## src/rtl/pipe_fwd_chain_pkg.sv

```systemverilog
// Shared definitions for the pipeline forwarding chain: default widths,
// the x0 register index and the forward-candidate predicate.
package pipe_fwd_chain_pkg;

  localparam int DEF_DATA_W   = 32;
  localparam int DEF_REG_AW   = 5;
  localparam int DEF_CTRL_W   = 8;
  localparam int DEF_DEPTH    = 2;
  localparam int DEF_LD_STAGE = 1;

  // Architectural zero register; writes to it never forward or retire.
  localparam int X0 = 0;

  // An entry is a forward candidate when it is live, writes a register,
  // targets the requested source and that source is not x0.
  function automatic logic fwd_cand(input logic v, input logic we,
                                    input logic rd_eq, input logic rs_nz);
    return v & we & rd_eq & rs_nz;
  endfunction

endpackage

```

## src/rtl/pipe_fwd_chain_if.sv

```systemverilog
// Issue / forward / retire bundle between ID/EX issue logic, the chain and
// the regfile write port. master = upstream driver, slave = the chain.
interface pipe_fwd_chain_if
  import pipe_fwd_chain_pkg::*;
#(
  parameter int DATA_W = DEF_DATA_W,
  parameter int REG_AW = DEF_REG_AW,
  parameter int CTRL_W = DEF_CTRL_W,
  parameter int DEPTH  = DEF_DEPTH
) ();

  logic              stall;
  logic [DEPTH-1:0]  flush;
  logic              iss_valid;
  logic [REG_AW-1:0] iss_rd;
  logic              iss_we;
  logic              iss_is_ld;
  logic [DATA_W-1:0] iss_data;
  logic [CTRL_W-1:0] iss_ctrl;
  logic [DATA_W-1:0] ld_data;
  logic [REG_AW-1:0] rs1_addr;
  logic [REG_AW-1:0] rs2_addr;
  logic              rs1_hit;
  logic [DATA_W-1:0] rs1_data;
  logic              rs2_hit;
  logic [DATA_W-1:0] rs2_data;
  logic              hazard;
  logic              ret_valid;
  logic [REG_AW-1:0] ret_rd;
  logic [DATA_W-1:0] ret_data;
  logic [CTRL_W-1:0] ret_ctrl;
  logic [DEPTH-1:0]  stage_valid;

  modport master (
    output stall, flush, iss_valid, iss_rd, iss_we, iss_is_ld, iss_data,
           iss_ctrl, ld_data, rs1_addr, rs2_addr,
    input  rs1_hit, rs1_data, rs2_hit, rs2_data, hazard,
           ret_valid, ret_rd, ret_data, ret_ctrl, stage_valid
  );

  modport slave (
    input  stall, flush, iss_valid, iss_rd, iss_we, iss_is_ld, iss_data,
           iss_ctrl, ld_data, rs1_addr, rs2_addr,
    output rs1_hit, rs1_data, rs2_hit, rs2_data, hazard,
           ret_valid, ret_rd, ret_data, ret_ctrl, stage_valid
  );

endinterface

```

## src/rtl/pipe_fwd_chain_stage.sv

```systemverilog
// One pipeline entry register with hold (stall), flush and, for the load
// stage, substitution of the arriving load data into its effective value.
module pipe_fwd_chain_stage
  import pipe_fwd_chain_pkg::*;
#(
  parameter int DATA_W = DEF_DATA_W,
  parameter int REG_AW = DEF_REG_AW,
  parameter int CTRL_W = DEF_CTRL_W,
  parameter bit IS_LD  = 1'b0
) (
  input  logic              clk,
  input  logic              reset,
  input  logic              hold,
  input  logic              flush,
  input  logic              d_v,
  input  logic [REG_AW-1:0] d_rd,
  input  logic              d_we,
  input  logic              d_rdy,
  input  logic [DATA_W-1:0] d_data,
  input  logic [CTRL_W-1:0] d_ctrl,
  input  logic [DATA_W-1:0] ld_data,
  output logic              q_v,
  output logic [REG_AW-1:0] q_rd,
  output logic              q_we,
  output logic [CTRL_W-1:0] q_ctrl,
  output logic              eff_avail,
  output logic [DATA_W-1:0] eff_data
);

  logic              q_rdy;
  logic [DATA_W-1:0] q_data;

  // Entry register: load when advancing, hold when stalled; flush kills v either way.
  always_ff @(posedge clk or negedge reset) begin
    if (!reset) begin
      q_v    <= 1'b0;
      q_rd   <= '0;
      q_we   <= 1'b0;
      q_rdy  <= 1'b0;
      q_data <= '0;
      q_ctrl <= '0;
    end else begin
      if (!hold) begin
        q_v    <= d_v;
        q_rd   <= d_rd;
        q_we   <= d_we;
        q_rdy  <= d_rdy;
        q_data <= d_data;
        q_ctrl <= d_ctrl;
      end
      if (flush) q_v <= 1'b0;
    end
  end

  // Effective value: stored result, or live load data while a pending load sits here.
  always_comb begin
    eff_avail = q_v & (q_rdy | IS_LD);
    eff_data  = '0;
    if (q_rdy)            eff_data = q_data;
    else if (IS_LD && q_v) eff_data = ld_data;
  end

endmodule

```

## src/rtl/pipe_fwd_chain.sv

```systemverilog
// Parametrised pipeline register chain: carries rd/we/result/sideband through
// DEPTH stages, forwards the youngest matching result to rs1/rs2, interlocks
// on load-use and retires the oldest stage to the regfile.
module pipe_fwd_chain
  import pipe_fwd_chain_pkg::*;
#(
  parameter int DATA_W   = DEF_DATA_W,
  parameter int REG_AW   = DEF_REG_AW,
  parameter int CTRL_W   = DEF_CTRL_W,
  parameter int DEPTH    = DEF_DEPTH,
  parameter int LD_STAGE = DEF_LD_STAGE
) (
  input logic            clk,
  input logic            reset,
  pipe_fwd_chain_if.slave bus
);

  localparam int LAST = DEPTH - 1;

  // Stage outputs (index 0 youngest).
  logic [DEPTH-1:0]             vld_pipe;
  logic [DEPTH-1:0]             s_we;
  logic [DEPTH-1:0]             s_avail;
  logic [DEPTH-1:0][REG_AW-1:0] s_rd;
  logic [DEPTH-1:0][DATA_W-1:0] s_eff;
  logic [DEPTH-1:0][CTRL_W-1:0] s_ctrl;

  // Stage inputs.
  logic [DEPTH-1:0]             d_v;
  logic [DEPTH-1:0]             d_we;
  logic [DEPTH-1:0]             d_rdy;
  logic [DEPTH-1:0][REG_AW-1:0] d_rd;
  logic [DEPTH-1:0][DATA_W-1:0] d_data;
  logic [DEPTH-1:0][CTRL_W-1:0] d_ctrl;

  logic                         hazard;

  if (DEPTH < 1 || LD_STAGE < 0 || LD_STAGE >= DEPTH) begin : g_param_bad
    $error("pipe_fwd_chain: need DEPTH>=1 and 0<=LD_STAGE<DEPTH");
  end

  for (genvar k = 0; k < DEPTH; k++) begin : g_stage
    if (k == 0) begin : g_head
      // Hazard turns the issue slot into a bubble; upstream re-presents it.
      assign d_v[k]    = bus.iss_valid & ~hazard;
      assign d_rd[k]   = bus.iss_rd;
      assign d_we[k]   = bus.iss_we;
      assign d_rdy[k]  = ~bus.iss_is_ld;
      assign d_data[k] = bus.iss_data;
      assign d_ctrl[k] = bus.iss_ctrl;
    end else begin : g_body
      // Passing the effective value makes a load capture ld_data as it leaves LD_STAGE.
      assign d_v[k]    = vld_pipe[k-1];
      assign d_rd[k]   = s_rd[k-1];
      assign d_we[k]   = s_we[k-1];
      assign d_rdy[k]  = s_avail[k-1];
      assign d_data[k] = s_eff[k-1];
      assign d_ctrl[k] = s_ctrl[k-1];
    end

    pipe_fwd_chain_stage #(
      .DATA_W (DATA_W),
      .REG_AW (REG_AW),
      .CTRL_W (CTRL_W),
      .IS_LD  (k == LD_STAGE)
    ) u_stage (
      .clk       (clk),
      .reset     (reset),
      .hold      (bus.stall),
      .flush     (bus.flush[k]),
      .d_v       (d_v[k]),
      .d_rd      (d_rd[k]),
      .d_we      (d_we[k]),
      .d_rdy     (d_rdy[k]),
      .d_data    (d_data[k]),
      .d_ctrl    (d_ctrl[k]),
      .ld_data   (bus.ld_data),
      .q_v       (vld_pipe[k]),
      .q_rd      (s_rd[k]),
      .q_we      (s_we[k]),
      .q_ctrl    (s_ctrl[k]),
      .eff_avail (s_avail[k]),
      .eff_data  (s_eff[k])
    );
  end

  logic [1:0][REG_AW-1:0] rs_addr;
  logic [1:0]             found;
  logic [1:0]             win_av;
  logic [1:0][DATA_W-1:0] win_data;
  logic [1:0]             fwd_hit;
  logic [1:0][DATA_W-1:0] fwd_data;

  assign rs_addr = {bus.rs2_addr, bus.rs1_addr};

  // Priority select per source: scan oldest to youngest so the youngest match wins.
  always_comb begin
    found    = '0;
    win_av   = '0;
    win_data = '0;
    fwd_hit  = '0;
    fwd_data = '0;
    for (int j = 0; j < 2; j++) begin
      for (int k = DEPTH - 1; k >= 0; k--) begin
        if (fwd_cand(vld_pipe[k], s_we[k], s_rd[k] == rs_addr[j],
                     rs_addr[j] != REG_AW'(X0))) begin
          found[j]    = 1'b1;
          win_av[j]   = s_avail[k];
          win_data[j] = s_eff[k];
        end
      end
      fwd_hit[j]  = found[j] & win_av[j];
      fwd_data[j] = fwd_hit[j] ? win_data[j] : '0;
    end
  end

  // Load-use interlock: a winning match whose value does not exist yet.
  assign hazard = bus.iss_valid & |(found & ~win_av);

  assign bus.rs1_hit     = fwd_hit[0];
  assign bus.rs1_data    = fwd_data[0];
  assign bus.rs2_hit     = fwd_hit[1];
  assign bus.rs2_data    = fwd_data[1];
  assign bus.hazard      = hazard;
  assign bus.stage_valid = vld_pipe;

  // Retire the oldest stage; nothing retires on a stalled cycle or to x0.
  assign bus.ret_valid = vld_pipe[LAST] & s_we[LAST] &
                         (s_rd[LAST] != REG_AW'(X0)) & ~bus.stall;
  assign bus.ret_rd    = s_rd[LAST];
  assign bus.ret_data  = s_eff[LAST];
  assign bus.ret_ctrl  = s_ctrl[LAST];

endmodule

```

## src/flat_wrapper.sv

```systemverilog
// flat-port wrapper written by rule: the top's interface ports become plain ports
module pipe_fwd_chain_flat import pipe_fwd_chain_pkg::*;
#(
  parameter int DATA_W   = DEF_DATA_W,
  parameter int REG_AW   = DEF_REG_AW,
  parameter int CTRL_W   = DEF_CTRL_W,
  parameter int DEPTH    = DEF_DEPTH,
  parameter int LD_STAGE = DEF_LD_STAGE
)
  (clk, reset, bus_stall, bus_flush, bus_iss_valid, bus_iss_rd, bus_iss_we, bus_iss_is_ld, bus_iss_data, bus_iss_ctrl, bus_ld_data, bus_rs1_addr, bus_rs2_addr, bus_rs1_hit, bus_rs1_data, bus_rs2_hit, bus_rs2_data, bus_hazard, bus_ret_valid, bus_ret_rd, bus_ret_data, bus_ret_ctrl, bus_stage_valid);
  pipe_fwd_chain_if #(.DATA_W(DATA_W), .REG_AW(REG_AW), .CTRL_W(CTRL_W), .DEPTH(DEPTH)) bus_i ();
  input logic clk;
  input logic reset;
  input wire logic [$bits(bus_i.stall)-1:0] bus_stall;
  input wire logic [$bits(bus_i.flush)-1:0] bus_flush;
  input wire logic [$bits(bus_i.iss_valid)-1:0] bus_iss_valid;
  input wire logic [$bits(bus_i.iss_rd)-1:0] bus_iss_rd;
  input wire logic [$bits(bus_i.iss_we)-1:0] bus_iss_we;
  input wire logic [$bits(bus_i.iss_is_ld)-1:0] bus_iss_is_ld;
  input wire logic [$bits(bus_i.iss_data)-1:0] bus_iss_data;
  input wire logic [$bits(bus_i.iss_ctrl)-1:0] bus_iss_ctrl;
  input wire logic [$bits(bus_i.ld_data)-1:0] bus_ld_data;
  input wire logic [$bits(bus_i.rs1_addr)-1:0] bus_rs1_addr;
  input wire logic [$bits(bus_i.rs2_addr)-1:0] bus_rs2_addr;
  output wire logic [$bits(bus_i.rs1_hit)-1:0] bus_rs1_hit;
  output wire logic [$bits(bus_i.rs1_data)-1:0] bus_rs1_data;
  output wire logic [$bits(bus_i.rs2_hit)-1:0] bus_rs2_hit;
  output wire logic [$bits(bus_i.rs2_data)-1:0] bus_rs2_data;
  output wire logic [$bits(bus_i.hazard)-1:0] bus_hazard;
  output wire logic [$bits(bus_i.ret_valid)-1:0] bus_ret_valid;
  output wire logic [$bits(bus_i.ret_rd)-1:0] bus_ret_rd;
  output wire logic [$bits(bus_i.ret_data)-1:0] bus_ret_data;
  output wire logic [$bits(bus_i.ret_ctrl)-1:0] bus_ret_ctrl;
  output wire logic [$bits(bus_i.stage_valid)-1:0] bus_stage_valid;
  assign bus_i.stall = bus_stall;
  assign bus_i.flush = bus_flush;
  assign bus_i.iss_valid = bus_iss_valid;
  assign bus_i.iss_rd = bus_iss_rd;
  assign bus_i.iss_we = bus_iss_we;
  assign bus_i.iss_is_ld = bus_iss_is_ld;
  assign bus_i.iss_data = bus_iss_data;
  assign bus_i.iss_ctrl = bus_iss_ctrl;
  assign bus_i.ld_data = bus_ld_data;
  assign bus_i.rs1_addr = bus_rs1_addr;
  assign bus_i.rs2_addr = bus_rs2_addr;
  assign bus_rs1_hit = bus_i.rs1_hit;
  assign bus_rs1_data = bus_i.rs1_data;
  assign bus_rs2_hit = bus_i.rs2_hit;
  assign bus_rs2_data = bus_i.rs2_data;
  assign bus_hazard = bus_i.hazard;
  assign bus_ret_valid = bus_i.ret_valid;
  assign bus_ret_rd = bus_i.ret_rd;
  assign bus_ret_data = bus_i.ret_data;
  assign bus_ret_ctrl = bus_i.ret_ctrl;
  assign bus_stage_valid = bus_i.stage_valid;
  pipe_fwd_chain #(.DATA_W(DATA_W), .REG_AW(REG_AW), .CTRL_W(CTRL_W), .DEPTH(DEPTH), .LD_STAGE(LD_STAGE)) u_core (.clk(clk), .reset(reset), .bus(bus_i));
endmodule
```

## config.mk

```make
export PLATFORM = ihp-sg13g2
export DESIGN_NAME = pipe_fwd_chain_flat
export DESIGN_NICKNAME = d
export VERILOG_FILES = /design/src/rtl/pipe_fwd_chain_pkg.sv /design/src/rtl/pipe_fwd_chain_if.sv /design/src/rtl/pipe_fwd_chain_stage.sv /design/src/rtl/pipe_fwd_chain.sv /design/src/flat_wrapper.sv
export SDC_FILE = /design/constraint.sdc
export NUM_CORES = 1
export LEC_CHECK = 0
export ABC_AREA = 0
export BUFFER_PORTS_ARGS = -buffer_cell sg13g2_buf_2
export CAP_MARGIN = 20
export CORE_UTILIZATION = 35
export CTS_CLUSTER_DIAMETER = 200
export DETAILED_ROUTE_END_ITERATION = 10
export GPL_TIMING_DRIVEN = 0
export SLEW_MARGIN = 20
export SYNTH_ARGS = -nofsm -noshare
export SYNTH_HDL_FRONTEND = slang
export SYNTH_SLANG_ARGS = --single-unit
```

## constraint.sdc

```tcl
create_clock -name clk -period 1.8 [get_ports clk]
set_input_delay 0.54 -clock clk [delete_from_list [all_inputs] [get_ports clk]]
set_output_delay 0.54 -clock clk [all_outputs]
set_load 0.1 [all_outputs]
```

## ihp-sg13g2_excerpts/config.mk

```make
# From ihp-sg13g2/config.mk (excerpt)
# The design's config.mk overrides what is set with ?=.
export DONT_USE_CELLS += \
sg13g2_lgcp_1 \
sg13g2_sighold \
sg13g2_slgcp_1 \
sg13g2_dfrbp_2
export CORE_MARGIN ?= 17.5
export PLACE_DENSITY ?= 0.65
export MIN_ROUTING_LAYER    ?= Metal2
export MAX_ROUTING_LAYER    ?= Metal5
```

## ihp-sg13g2_excerpts/tech.lef

```lef
# From ihp-sg13g2/lef/sg13g2_tech.lef (excerpt)
LAYER Metal1
  TYPE ROUTING ;
  DIRECTION HORIZONTAL ;
  PITCH 0.42 ;
  WIDTH 0.16 ;
END Metal1
LAYER Metal2
  TYPE ROUTING ;
  DIRECTION VERTICAL ;
  PITCH 0.48 ;
  WIDTH 0.20 ;
END Metal2
LAYER Metal3
  TYPE ROUTING ;
  DIRECTION HORIZONTAL ;
  PITCH 0.42 ;
  WIDTH 0.20 ;
END Metal3
LAYER Metal4
  TYPE ROUTING ;
  DIRECTION VERTICAL ;
  PITCH 0.48 ;
  WIDTH 0.20 ;
END Metal4
LAYER Metal5
  TYPE ROUTING ;
  DIRECTION HORIZONTAL ;
  PITCH 0.42 ;
  WIDTH 0.20 ;
END Metal5
# From ihp-sg13g2/lef/sg13g2_stdcell.lef (excerpt)
SITE CoreSite
  CLASS CORE ;
  SIZE 0.48 BY 3.78 ;
END CoreSite
```

## ihp-sg13g2_excerpts/setRC.tcl

```tcl
# From ihp-sg13g2/setRC.tcl (excerpt)
# kohm/um and pF/um, for estimates until the routed wires are extracted.
set_layer_rc -layer Metal2 -resistance 2.53519E-03 -capacitance 1.69121E-04
set_layer_rc -layer Metal3 -resistance 1.54329E-03 -capacitance 1.82832E-04
set_layer_rc -layer Metal4 -resistance 6.31424E-04 -capacitance 1.66454E-04
set_layer_rc -layer Metal5 -resistance 6.84051E-04 -capacitance 8.57431E-05
set_wire_rc -signal -resistance 2.07259E-03 -capacitance 1.73072E-04
set_wire_rc -clock -resistance 2.48603E-03 -capacitance 1.44812E-04
```

## ihp-sg13g2_excerpts/cells.lib

```liberty
/* Excerpt of the cell library that the flow read, with its values unchanged. Cells: for some kinds
   of gate, the type with the most instances after synthesis (run 1). Some cells of the worst setup
   path after layout (run 1) are included. Some of that path's arcs have their delay table, with
   only the index points near the path's slews and loads. Where several tables fit an arc's edges,
   the slowest sets its delay; tables that set no delay on this path are left out. Further tables
   are examples, with their first few index points only. Everything else is left out. */
/* ihp-sg13g2/lib/sg13g2_stdcell_typ_1p20V_25C.lib */
library (sg13g2_stdcell_typ_1p20V_25C) {
  delay_model : table_lookup;
  capacitive_load_unit (1,pf);
  leakage_power_unit : "1pW";
  time_unit : "1ns";
  voltage_unit : "1V";
  input_threshold_pct_fall : 50;
  input_threshold_pct_rise : 50;
  nom_temperature : 25;
  nom_voltage : 1.2;
  output_threshold_pct_fall : 50;
  output_threshold_pct_rise : 50;
  slew_lower_threshold_pct_fall : 20;
  slew_lower_threshold_pct_rise : 20;
  slew_upper_threshold_pct_fall : 80;
  slew_upper_threshold_pct_rise : 80;
  operating_conditions (sg13g2_stdcell_typ_1p20V_25C) {
    process : 1;
    temperature : 25;
    voltage : 1.2;
  }
  power_lut_template (POWER_7x7ds1) {
    variable_1 : input_transition_time;
    variable_2 : total_output_net_capacitance;
  }
  lu_table_template (TIMING_DELAY_7x7ds1) {
    variable_1 : input_net_transition;
    variable_2 : total_output_net_capacitance;
  }
  power_lut_template (passive_POWER_7x1ds1) {
    variable_1 : input_transition_time;
  }
  cell (sg13g2_and3_1) {
    area : 12.7008;
    cell_leakage_power : 146.662;
    pin (X) {
      direction : "output";
      function : "(A*B*C)";
      max_capacitance : 0.3;
      timing () {
        related_pin : "C";
        timing_sense : positive_unate;
        timing_type : combinational;
        cell_rise (TIMING_DELAY_7x7ds1) {
          index_1 ("0.0186, 0.0966, 0.174");
          index_2 ("0.001, 0.0234, 0.039");
          values ( \
            "0.102966, 0.178324, 0.22243", \
            "0.132, 0.208011, 0.252019", \
            "0.152779, 0.230248, 0.274508" \
          );
        }
      }
    }
    pin (A) {
      direction : "input";
      capacitance : 0.00253572;
    }
    pin (B) {
      direction : "input";
      capacitance : 0.00251441;
    }
    pin (C) {
      direction : "input";
      capacitance : 0.00252248;
    }
  }
  cell (sg13g2_buf_16) {
    area : 45.36;
    pin (X) {
      direction : "output";
      function : "A";
      max_capacitance : 4.8;
      timing () {
        related_pin : "A";
        timing_sense : positive_unate;
        timing_type : combinational;
        cell_rise (TIMING_DELAY_7x7ds1) {
          index_1 ("0.0186, 0.0966");
          index_2 ("0.001, 0.3744");
          values ( \
            "0.0559696, 0.129942", \
            "0.09361, 0.168776" \
          );
        }
      }
    }
    pin (A) {
      direction : "input";
      capacitance : 0.0170499;
    }
  }
  cell (sg13g2_dfrbpq_1) {
    area : 48.9888;
    cell_leakage_power : 510.516;
    pin (Q) {
      direction : "output";
      function : "IQ";
      max_capacitance : 0.3;
    }
    pin (CLK) {
      direction : "input";
      capacitance : 0.00276968;
      internal_power () {
        rise_power (passive_POWER_7x1ds1) {
          index_1 ("0.0186, 0.0966, 0.174");
          values ( \
            "0.0110468, 0.0106605, 0.0106869" \
          );
        }
      }
    }
    pin (D) {
      direction : "input";
      capacitance : 0.00141962;
    }
    pin (RESET_B) {
      direction : "input";
      capacitance : 0.00508666;
    }
    ff (IQ,IQN) {
      clear : "RESET_B'";
      clocked_on : "CLK";
      next_state : "D";
    }
  }
  cell (sg13g2_mux2_1) {
    area : 18.144;
    cell_leakage_power : 246.339;
    pin (X) {
      direction : "output";
      function : "(!S*A0)+(S*A1)";
      max_capacitance : 0.3;
      internal_power () {
        related_pin : "S";
        rise_power (POWER_7x7ds1) {
          index_1 ("0.0186, 0.0966, 0.174");
          index_2 ("0.001, 0.0234, 0.039");
          values ( \
            "0.00907677, 0.00945737, 0.00948487", \
            "0.00898543, 0.00934673, 0.00940513", \
            "0.00895423, 0.00924473, 0.00930633" \
          );
        }
      }
    }
    pin (A0) {
      direction : "input";
      capacitance : 0.00278055;
    }
    pin (A1) {
      direction : "input";
      capacitance : 0.00288461;
    }
    pin (S) {
      direction : "input";
      capacitance : 0.00505031;
    }
  }
  cell (sg13g2_mux2_2) {
    area : 19.9584;
    pin (X) {
      direction : "output";
      function : "(!S*A0)+(S*A1)";
      max_capacitance : 0.6;
      timing () {
        related_pin : "A1";
        timing_sense : positive_unate;
        timing_type : combinational;
        cell_rise (TIMING_DELAY_7x7ds1) {
          index_1 ("0.0186, 0.0966");
          index_2 ("0.001, 0.0468, 0.078");
          values ( \
            "0.0843377, 0.16754, 0.211775", \
            "0.120523, 0.205087, 0.24939" \
          );
        }
      }
    }
    pin (A0) {
      direction : "input";
      capacitance : 0.00277208;
    }
    pin (A1) {
      direction : "input";
      capacitance : 0.00287527;
    }
    pin (S) {
      direction : "input";
      capacitance : 0.00504218;
    }
  }
  cell (sg13g2_nor4_2) {
    area : 21.7728;
    pin (Y) {
      direction : "output";
      function : "!(A+B+C+D)";
      max_capacitance : 0.6;
      timing () {
        related_pin : "D";
        timing_sense : negative_unate;
        timing_type : combinational;
        cell_rise (TIMING_DELAY_7x7ds1) {
          index_1 ("0.0186, 0.0966, 0.174");
          index_2 ("0.001, 0.0468");
          values ( \
            "0.0622659, 0.339914", \
            "0.0865372, 0.365531", \
            "0.10441, 0.392836" \
          );
        }
      }
    }
    pin (A) {
      direction : "input";
      capacitance : 0.00575888;
    }
    pin (B) {
      direction : "input";
      capacitance : 0.00571716;
    }
    pin (C) {
      direction : "input";
      capacitance : 0.00567206;
    }
    pin (D) {
      direction : "input";
      capacitance : 0.00553397;
    }
  }
  cell (sg13g2_xor2_1) {
    area : 14.5152;
    pin (X) {
      direction : "output";
      function : "(A^B)";
      max_capacitance : 0.3;
      timing () {
        related_pin : "A";
        timing_sense : positive_unate;
        timing_type : combinational;
        when : "!B";
        cell_fall (TIMING_DELAY_7x7ds1) {
          index_1 ("0.0186, 0.0966, 0.174");
          index_2 ("0.001, 0.0234, 0.039");
          values ( \
            "0.0876569, 0.14919, 0.184604", \
            "0.116582, 0.179129, 0.214719", \
            "0.136023, 0.200303, 0.236138" \
          );
        }
      }
    }
    pin (A) {
      direction : "input";
      capacitance : 0.00574527;
    }
    pin (B) {
      direction : "input";
      capacitance : 0.00513561;
    }
  }
}
```

Yosys cells after proc, flatten, opt, wreduce, memory -nomap -nowiden
Cells that the tools add are included.

Eq/ne operators: 6. Mux-type cells: 21. Bitwise operators: 22. Reductions and logical operators: 4.

Operator list (count): $mux 32 (9); $eq 5x5->1 (4); $and 1x1->1 (17); $reduce_bool 5->1 (3); $mux 1 (12); $ne 2x1->1 const B (2); $not 1->1 (3); $and 2x2->2 (1); $not 2->2 (1); $reduce_or 2->1 (1).

Register bits after elaboration: 96. Output and inout port bits: 115.

Logic depth before layout (Yosys ltp)
Gate-level depths: netlist (run 1).

Depth in word-level cells: 13. Mapped depth: 7.

By module
From an unflattened synthesis (run 1), not the netlist that was laid out.

Cells, all modules: 583. Area, all modules: 10267.7 µm².

Modules (own cells, without submodules): pipe_fwd_chain_stage at u_core.g_stage[1].u_stage (times used 1, cells an instance 210, area each 4258.4 µm²); pipe_fwd_chain_stage at u_core.g_stage[0].u_stage (times used 1, cells an instance 141, area each 3786.7 µm²); pipe_fwd_chain (times used 1, cells an instance 232, area each 2222.6 µm²).

Worst setup path after synthesis (run 1)
OpenSTA, ideal clock, no wires.

Path type: input to output. Start point: input bus_ld_data[0]. End point: output bus_rs1_data[0]. Data arrival time: 1.996 ns. Data required time: 1.260 ns. Path slack: -0.736 ns. Cell stages on the path: 4. Path through: inv_1 o21ai_1 and3_1 mux2_1.

Word-level cells in the longest chain between the ends: 5.

Ends and longest elaborated chain: start: declaration (RTL line flat_wrapper.sv:22) `input wire logic [$bits(bus_i.ld_data)-1:0] bus_ld_data;`; $mux 32 (RTL line pipe_fwd_chain_stage.sv:60) `else if (IS_LD && q_v) eff_data = ld_data;`; $mux 32 (RTL line pipe_fwd_chain_stage.sv:59) `if (q_rdy) eff_data = q_data;`; net bus_ret_data[0] (RTL line flat_wrapper.sv:32) `output wire logic [$bits(bus_i.ret_data)-1:0] bus_ret_data;`; $mux 32 (2 in series) (RTL line pipe_fwd_chain.sv:105) `if (fwd_cand(vld_pipe[k], s_we[k], s_rd[k] == rs_addr[j],`; $mux 32 (RTL line pipe_fwd_chain.sv:113) `fwd_data[j] = fwd_hit[j] ? win_data[j] : '0;`; end: declaration (RTL line flat_wrapper.sv:26) `output wire logic [$bits(bus_i.rs1_data)-1:0] bus_rs1_data;`.

The timed path passes the listed nets, and every way through them passes these cells.

Worst setup path after layout (run 1)
Start point: input bus_rs1_addr[4]. End point: output bus_rs1_data[30].

Word-level cells in the longest chain between the ends: 7. Elaborated cells on any way between the ends: 15. Those cells by class: eq/ne (2); mux (7); bitwise (5); reduce/logical (1).

Ends and longest elaborated chain: start: declaration (RTL line flat_wrapper.sv:23) `input wire logic [$bits(bus_i.rs1_addr)-1:0] bus_rs1_addr;`; $eq 5x5->1 (RTL line pipe_fwd_chain.sv:105); $and 1x1->1 (2 in series) (RTL line pipe_fwd_chain_pkg.sv:18) `return v & we & rd_eq & rs_nz;`; $mux 1 (2 in series) (RTL line pipe_fwd_chain.sv:105); $and 1x1->1 (RTL line pipe_fwd_chain.sv:112) `fwd_hit[j] = found[j] & win_av[j];`; $mux 32 (*) (RTL line pipe_fwd_chain.sv:113).

Every way passes the cells marked *; elsewhere a longest branch is shown, timed or not.

Cells and area after synthesis (run 1), for the excerpt's cell types
Cells by type: mux2_1 (count 159, area 2884.9 µm²); dfrbpq_1 (count 96, area 4702.9 µm²); and3_1 (count 64, area 812.9 µm²); xor2_1 (count 16, area 232.2 µm²); nor4_2 (count 2, area 43.5 µm²); mux2_2 (count 1, area 20.0 µm²); types not in the excerpt (19) (count 216, area 2006.7 µm²); total (count 554, area 10703.1 µm²).

Worst setup path after layout (run 1), arc by arc
Loads are pin plus wire capacitance. Wire resistance can move a delay away from a plain table lookup.

Path type: input to output. Input arrival: 0.5400 ns.

Arcs: buf_16 (timing arc A to X, edge in and out fall to fall, input wire delay 0.0003 ns, input slew 0.0007 ns, load 0.0168 pF, arc delay 0.0574 ns); buf_1 (timing arc A to X, edge in and out fall to fall, input wire delay 0.0001 ns, input slew 0.0185 ns, load 0.0069 pF, arc delay 0.0672 ns); xor2_1 (timing arc A to X, edge in and out fall to fall, input wire delay 0.0001 ns, input slew 0.0305 ns, load 0.0092 pF, arc delay 0.1146 ns); nor4_2 (timing arc D to Y, edge in and out fall to rise, input wire delay 0.0001 ns, input slew 0.0778 ns, load 0.0116 pF, arc delay 0.1449 ns); buf_8 (timing arc A to X, edge in and out rise to rise, input wire delay 0.0001 ns, input slew 0.1569 ns, load 0.0921 pF, arc delay 0.1481 ns); buf_8 (timing arc A to X, edge in and out rise to rise, input wire delay 0.0018 ns, input slew 0.0617 ns, load 0.0258 pF, arc delay 0.0864 ns); buf_8 (timing arc A to X, edge in and out rise to rise, input wire delay 0.0003 ns, input slew 0.0276 ns, load 0.0408 pF, arc delay 0.0758 ns); and3_1 (timing arc C to X, edge in and out rise to rise, input wire delay 0.0003 ns, input slew 0.0328 ns, load 0.0109 pF, arc delay 0.1416 ns); mux2_2 (timing arc A1 to X, edge in and out rise to rise, input wire delay 0.0002 ns, input slew 0.0636 ns, load 0.0281 pF, arc delay 0.1545 ns); buf_16 (timing arc A to X, edge in and out rise to rise, input wire delay 0.0008 ns, input slew 0.0759 ns, load 0.1027 pF, arc delay 0.1034 ns).

Data arrival time: 1.6394 ns. Data required time: 1.2600 ns. Path slack: -0.3794 ns.

==> flow_summary.toml, run 1 <==
[route]
drc = 0
firstDrtPassIters = 4
drt_iter0_drc = 304
antenna_left = 0
wirelength_um = 34700
via_count = 5538
viasPerCell = 6.05
detail_route.wl_per_cell_um = 37.9

[clock_network]
cts_sinks = 96
clock_latency_ns = 0.30
clk_path_buf_depth = 2
ctsRootBufferMaster = "buf_8"
path_clk_slew_ns = 0.03
h-tree-depth = 4
cts_tree = "done"
numCtsBuffers = 17

[status]
failed_checks = "max-fanout violations, negative setup slack"
status = "finished with violations"

[timing]
rsz0062_at_grt = "true"
setup_viol = 73
clock_skew_ns = 0.00221
worst_slack_ns = -0.379
hold_viol = 0
drv_fanout = 1
tightest_slew_ns = 0.297
finalCritPeriodShare_pct = 121
slew_headroom_pct = 88.1
fin_crit_ns = 2.18
hold_ws_ns = 0.314
max_freq_ghz = 0.459
finalMaxSlewViolations = 0

[pwr]
power_density_nw_per_um2 = 341
ir_drop_mv = 11.1
power_leakage_uw = 0.932

[worst_setup_path]
crit_top_cell = "buf_8"
slowest_stage = "buf_8"
r2r_cells = 5
cpPeakStageDelay_ns = 0.15
cp-start-kind = "input port"
cp-startpoint = "bus_rs1_addr[4]"
cp_max_fo = 8
crit_family = "buffers and inverters"
cp_cell_sequence = "buf_16 > buf_1 > xor2_1 > nor4_2 > buf_8 > buf_8 > buf_8 > and3_1 > mux2_2 > buf_16"
end_kind = "output pin"
reg2reg_setup_slack_ns = 0.63
worst-setup-path-type = "in -> out"
r2r_start = "u_core.g_stage[0].u_stage.q_rdy"
arrival_ns = 1.64
r2r_end = "u_core.g_stage[1].u_stage.q_data[29]"
path_buf_inv = 6
cp_num_cells = 10
crit_end = "bus_rs1_data[30]"
cp_data_required_time_ns = 1.26

[layout]
drive_gt1_share_pct = 49.1
final_common_cell = "buf_2"
finalInstanceArea_um2 = 19600
fillers = 1283
diodes = 0
nets = 998
syn2layout_area_growth_pct = 82.7
regArea_um2 = 4720
multi_input_area_um2 = 5350
layout_common_cells = "buf_2 (132), buf_16 (114), mux2_1 (93)"
finalNonFillerCells = 916

[synthesis]
ys_seq_area_share_pct = 43.9
avgSynthCellArea_um2 = 19.3
synth_fp_nets = 649
synth_area_leader_cell = "dfrbpq_1"
netlist_area_um2 = 10700
synth_cells = 554
yosysTopAreaCellShare_pct = 43.9
synth_warnings = 1
synth_area_leaders = "dfrbpq_1 (44%), mux2_1 (27%), and3_1 (7.6%)"
ys_ff_latch = 96
ys_types = 25

[grt]
grt_max_degree = 17
track_usage_pct = 10.2
grt_antenna_before_repair = 0
grt_pass1_wl_um = 49300
first_global_vias = 5909
overflow = 0

[worst_hold_path]
hold_path_class = "reg -> reg"
hold_start = "u_core.g_stage[1].u_stage.eff_avail"

[die]
design.die.area_um2 = 44000
nWellTaps = 0
num_rows = 45
die_y_um = 210
core_area_um2 = 29600
die_w_um = 210
start_util_pct = 36.1
ios = 210

[place]
dp_worst_setup_slack_ns = -0.962
dp_hpwl_um = 24600
gp_congestion = 0.600
placed_cell_area_um2 = 13700
port_buffers = 208
placedCellCount = 817

[run]
maxCapViolCount = 0
-- worst register-to-register path: stages, from the launching register on --
cell,delay (ns)
dfrbpq_1,0.17
buf_1,0.18
buf_4,0.17
buf_1,0.22
and2_1,0.19
mux2_1,0.12
-- per-stage QoR --
stage                     util (%)  setup TNS [ns]  total power [uW]
after global placement        44.8          -64.25              4240
after CTS                     62.9          -20.12              6610
after floorplan                  -          -41.29              3930
after detailed placement      46.2          -55.49              4280
final                         66.0          -20.69              6670
after global routing          66.0          -26.98              6860
-- registers in the layout (all words and copies together), names as in the netlist --
| name | count |
|---|---|
| u_core.g_stage.u_stage.q_rd | 10 |
| u_core.g_stage.u_stage.q_we | 2 |
| u_core.g_stage.u_stage.q_rdy | 2 |
| u_core.g_stage.u_stage.q_ctrl | 16 |
| u_core.g_stage.u_stage.q_v | 1 |
| u_core.g_stage.u_stage.eff_avail | 1 |
| u_core.g_stage.u_stage.q_data | 64 |
-- per-layer routing --
| layer | routed length (um) | GRT usage [%] | up-vias |
|---|---|---|---|
| Metal5 | 0 | 0 | - |
| Metal4 | 835 | 0.140 | 0 |
| Metal3 | 15300 | 16.3 | 157 |
| Metal2 | 18600 | 25.2 | 2674 |
| Metal1 | - | - | 2707 |
-- report_power, final --
part           internal [uW]  switching (uW)  total, uW
Combinational            614             666       1280
Clock                   1420             712       2140
Sequential              3160             101       3260
Total                   5190            1480       6670
-- cell families after synthesis --
group	after synthesis	synth area share (%)
DFF	96	43.9
and+or+nand+nor	159	15.3
xor gates and xnor gates	16	2.17
buffers and inverters	83	7.83
muxes	160	27.1
AOI/OAI and AO/OA	40	3.64
-- cells in the mapped netlist, drive strengths merged --
master	n
a21oi	1
nor2	1
nor3	4
or2	4
nor2b	1
and3	64
mux2	160
nand2b	2
and2	35
a22oi	1
a221oi	4
o21ai	33
dfrbpq	96
xor2	16
a21o	1
buf	47
inv	36
nand2	41
nor4	7
-- final cells by class --
cell class | count | share of cell area [%]
Clock buffer | 32 | 4.39
Inverter | 36 | 3.09
Buffer | 46 | 6.21
Timing Repair Buffer | 331 | 34.8
Sequential cell | 96 | 24.1
Multi-Input combinational cell | 375 | 27.3
-- worst min path at each step --
stage	depth (start not counted)	slack, ns	endpoint
floorplan	2	0.28	u_core.g_stage[1].u_stage.eff_avail
global placement	1	0.31	u_core.g_stage[1].u_stage.q_ctrl[7]
detailed placement	1	0.31	u_core.g_stage[0].u_stage.q_data[17]
CTS	1	0.32	u_core.g_stage[1].u_stage.q_ctrl[4]
global route	1	0.33	u_core.g_stage[0].u_stage.q_data[27]
finish	2	0.31	u_core.g_stage[1].u_stage.eff_avail
-- what timing repair did --
item / 4_1_cts / 5_1_grt
setup buffers: 49 / 26
pin swaps: 53 / 37
resized for setup: 378 / 74
gates cloned: 0 / 0
endpoints found under the setup margin: 100 / 99
hold buffers: 0 / 0
Note: power is estimated with default switching activity, not from simulation.
==> run 2: changes to the inputs <==
--- a/config.mk
+++ b/config.mk
@@ -8,10 +8,12 @@
 export ABC_AREA = 0
 export BUFFER_PORTS_ARGS = -buffer_cell sg13g2_buf_2
 export CAP_MARGIN = 20
-export CORE_UTILIZATION = 35
+export CORE_ASPECT_RATIO = 0.7
+export CORE_UTILIZATION = 48
 export CTS_CLUSTER_DIAMETER = 200
 export DETAILED_ROUTE_END_ITERATION = 10
 export GPL_TIMING_DRIVEN = 0
+export PLACE_DENSITY = 0.79
 export SLEW_MARGIN = 20
 export SYNTH_ARGS = -nofsm -noshare
 export SYNTH_HDL_FRONTEND = slang
==> flow_summary.toml, run 2 (synthesized netlist as in run 1, its figures left out) <==
[status]
status = "finished with violations"
failed_checks = "max-fanout violations, negative setup slack"

[die]
design.die.area_um2 = 34100
start_util_pct = 49.7
ios = 210
die_w_um = 213
die_y_um = 160
nWellTaps = 0
num_rows = 32
core_area_um2 = 21500

[pwr]
ir_drop_mv = 6.87
power_uw = 6740
power_density_nw_per_um2 = 345
power_leakage_uw = 0.466

[timing]
clock_skew_ns = 0.00300
worst_slack_ns = -0.441
setup_viol = 87
drv_fanout = 1
finalCritPeriodShare_pct = 125
rsz0062_at_grt = "true"
max_freq_ghz = 0.446
hold_viol = 0
finalMaxSlewViolations = 0
slew_headroom_pct = 88.2
fin_crit_ns = 2.24
fin_tns_setup_ns = -24.18
tightest_slew_ns = 0.297

[layout]
finalInstanceArea_um2 = 19500
multi_input_area_um2 = 5340
top_regs = "u_core.g_stage.u_stage.q_data (64), u_core.g_stage.u_stage.q_ctrl (16), u_core.g_stage.u_stage.q_rd (10)"
syn2layout_area_growth_pct = 82.4
largest_register_ffs = 64
nets = 999
fillers = 444
regMostFlops = "u_core.g_stage.u_stage.q_data"
finalNonFillerCells = 917
layout_common_cells = "buf_2 (120), buf_16 (113), mux2_1 (93)"
drive_gt1_share_pct = 47.9
diodes = 0
final_common_cell = "buf_2"
regArea_um2 = 4720

[grt]
grt_use_metal3_pct = 20.4
first_global_vias = 6060
grt_antenna_before_repair = 0
gr-usage-metal2_pct = 33.3
grt.busiest_layer = "Metal2"
grt_pass1_wl_um = 50200
overflow = 0
track_usage_pct = 13.2
grt_max_degree = 17
use_metal4_pct = 0.474

[worst_setup_path]
arrival_ns = 1.70
path_buf_inv = 5
reg2reg_setup_slack_ns = 0.57
worst-setup-path-type = "in -> out"
slowest_stage = "nor4_2"
cp_max_fo = 8
cp_data_required_time_ns = 1.26
end_kind = "output pin"
cp_cell_sequence = "buf_8 > xor2_1 > nor4_2 > buf_8 > buf_16 > buf_16 > and3_1 > mux2_2 > buf_16"
cpPeakStageDelay_ns = 0.21
crit_top_cell = "buf_16"
crit_family = "buffers and inverters"
cp-start-kind = "input port"

[route]
detail_route.wl_per_cell_um = 43.8
firstDrtPassIters = 5
viasPerCell = 6.87
antenna_left = 0
via_count = 6300
wirelength_um = 40200
drc = 0
drt_iter0_drc = 542

[place]
dp_worst_setup_slack_ns = -0.886
placedCellCount = 816
placed_cell_area_um2 = 13700
gp_congestion = 0.581
port_buffers = 208
dp_hpwl_um = 23300

[clock_network]
numCtsBuffers = 17
cts_tree = "done"
h-tree-depth = 4
clock_latency_ns = 0.30
ctsRootBufferMaster = "buf_8"
path_clk_slew_ns = 0.03
cts_sinks = 96
clk_path_buf_depth = 2

[run]
maxCapViolCount = 0

[worst_hold_path]
hold_path_class = "reg -> reg"
-- run 2: path summary, 6_finish.rpt --
path                                                     start                              endpoint  cells after the start
setup / recovery                               bus_rs1_addr[3]                      bus_rs1_data[24]                      9
hold / removal             u_core.g_stage[1].u_stage.q_ctrl[4]   u_core.g_stage[1].u_stage.q_ctrl[4]                      1
setup reg to reg               u_core.g_stage[0].u_stage.q_rdy  u_core.g_stage[1].u_stage.q_data[24]                      5
hold reg to reg            u_core.g_stage[1].u_stage.q_ctrl[4]   u_core.g_stage[1].u_stage.q_ctrl[4]                      1
max in group asynchronous                                reset     u_core.g_stage[0].u_stage.q_rd[3]                      5
min in group asynchronous                                reset   u_core.g_stage[1].u_stage.q_data[7]                      2
-- run 2: per-layer routing --
layer,vias up,routed length (um)
Metal1,2702,-
Metal2,3142,20500
Metal3,449,16800
Metal4,7,2810
Metal5,-,61
-- run 2: layout make-up --
class                      instances  share of cell area (%)
buffer                            44                    6.26
multi-input combinational        375                    27.4
clock buffer                      32                    4.40
timing repair buffer             334                    34.7
inverter                          36                    3.09
sequential                        96                    24.2
-- run 2: power by group --
group | switching [uW] | internal [uW] | total [uW]
Sequential | 124 | 3160 | 3280
Combinational | 713 | 605 | 1320
Clock | 713 | 1420 | 2140
-- run 2: per-stage QoR --
stage,hold WS (ns),util [%]
2_1_floorplan,0.284,-
3_3_place_gp,0.308,61.7
3_5_place_dp,0.309,63.5
4_1_cts,0.310,85.4
5_1_grt,0.326,90.6
6_report,0.317,90.6
-- run 2: timing repair --
item,in CTS,in global routing
setup buffers,53,36
setup endpoints to repair,99,99
pin swaps,45,36
cloned,0,0
hold buffers,0,0
hold endpoints to repair,0,0
gates resized for setup,362,88
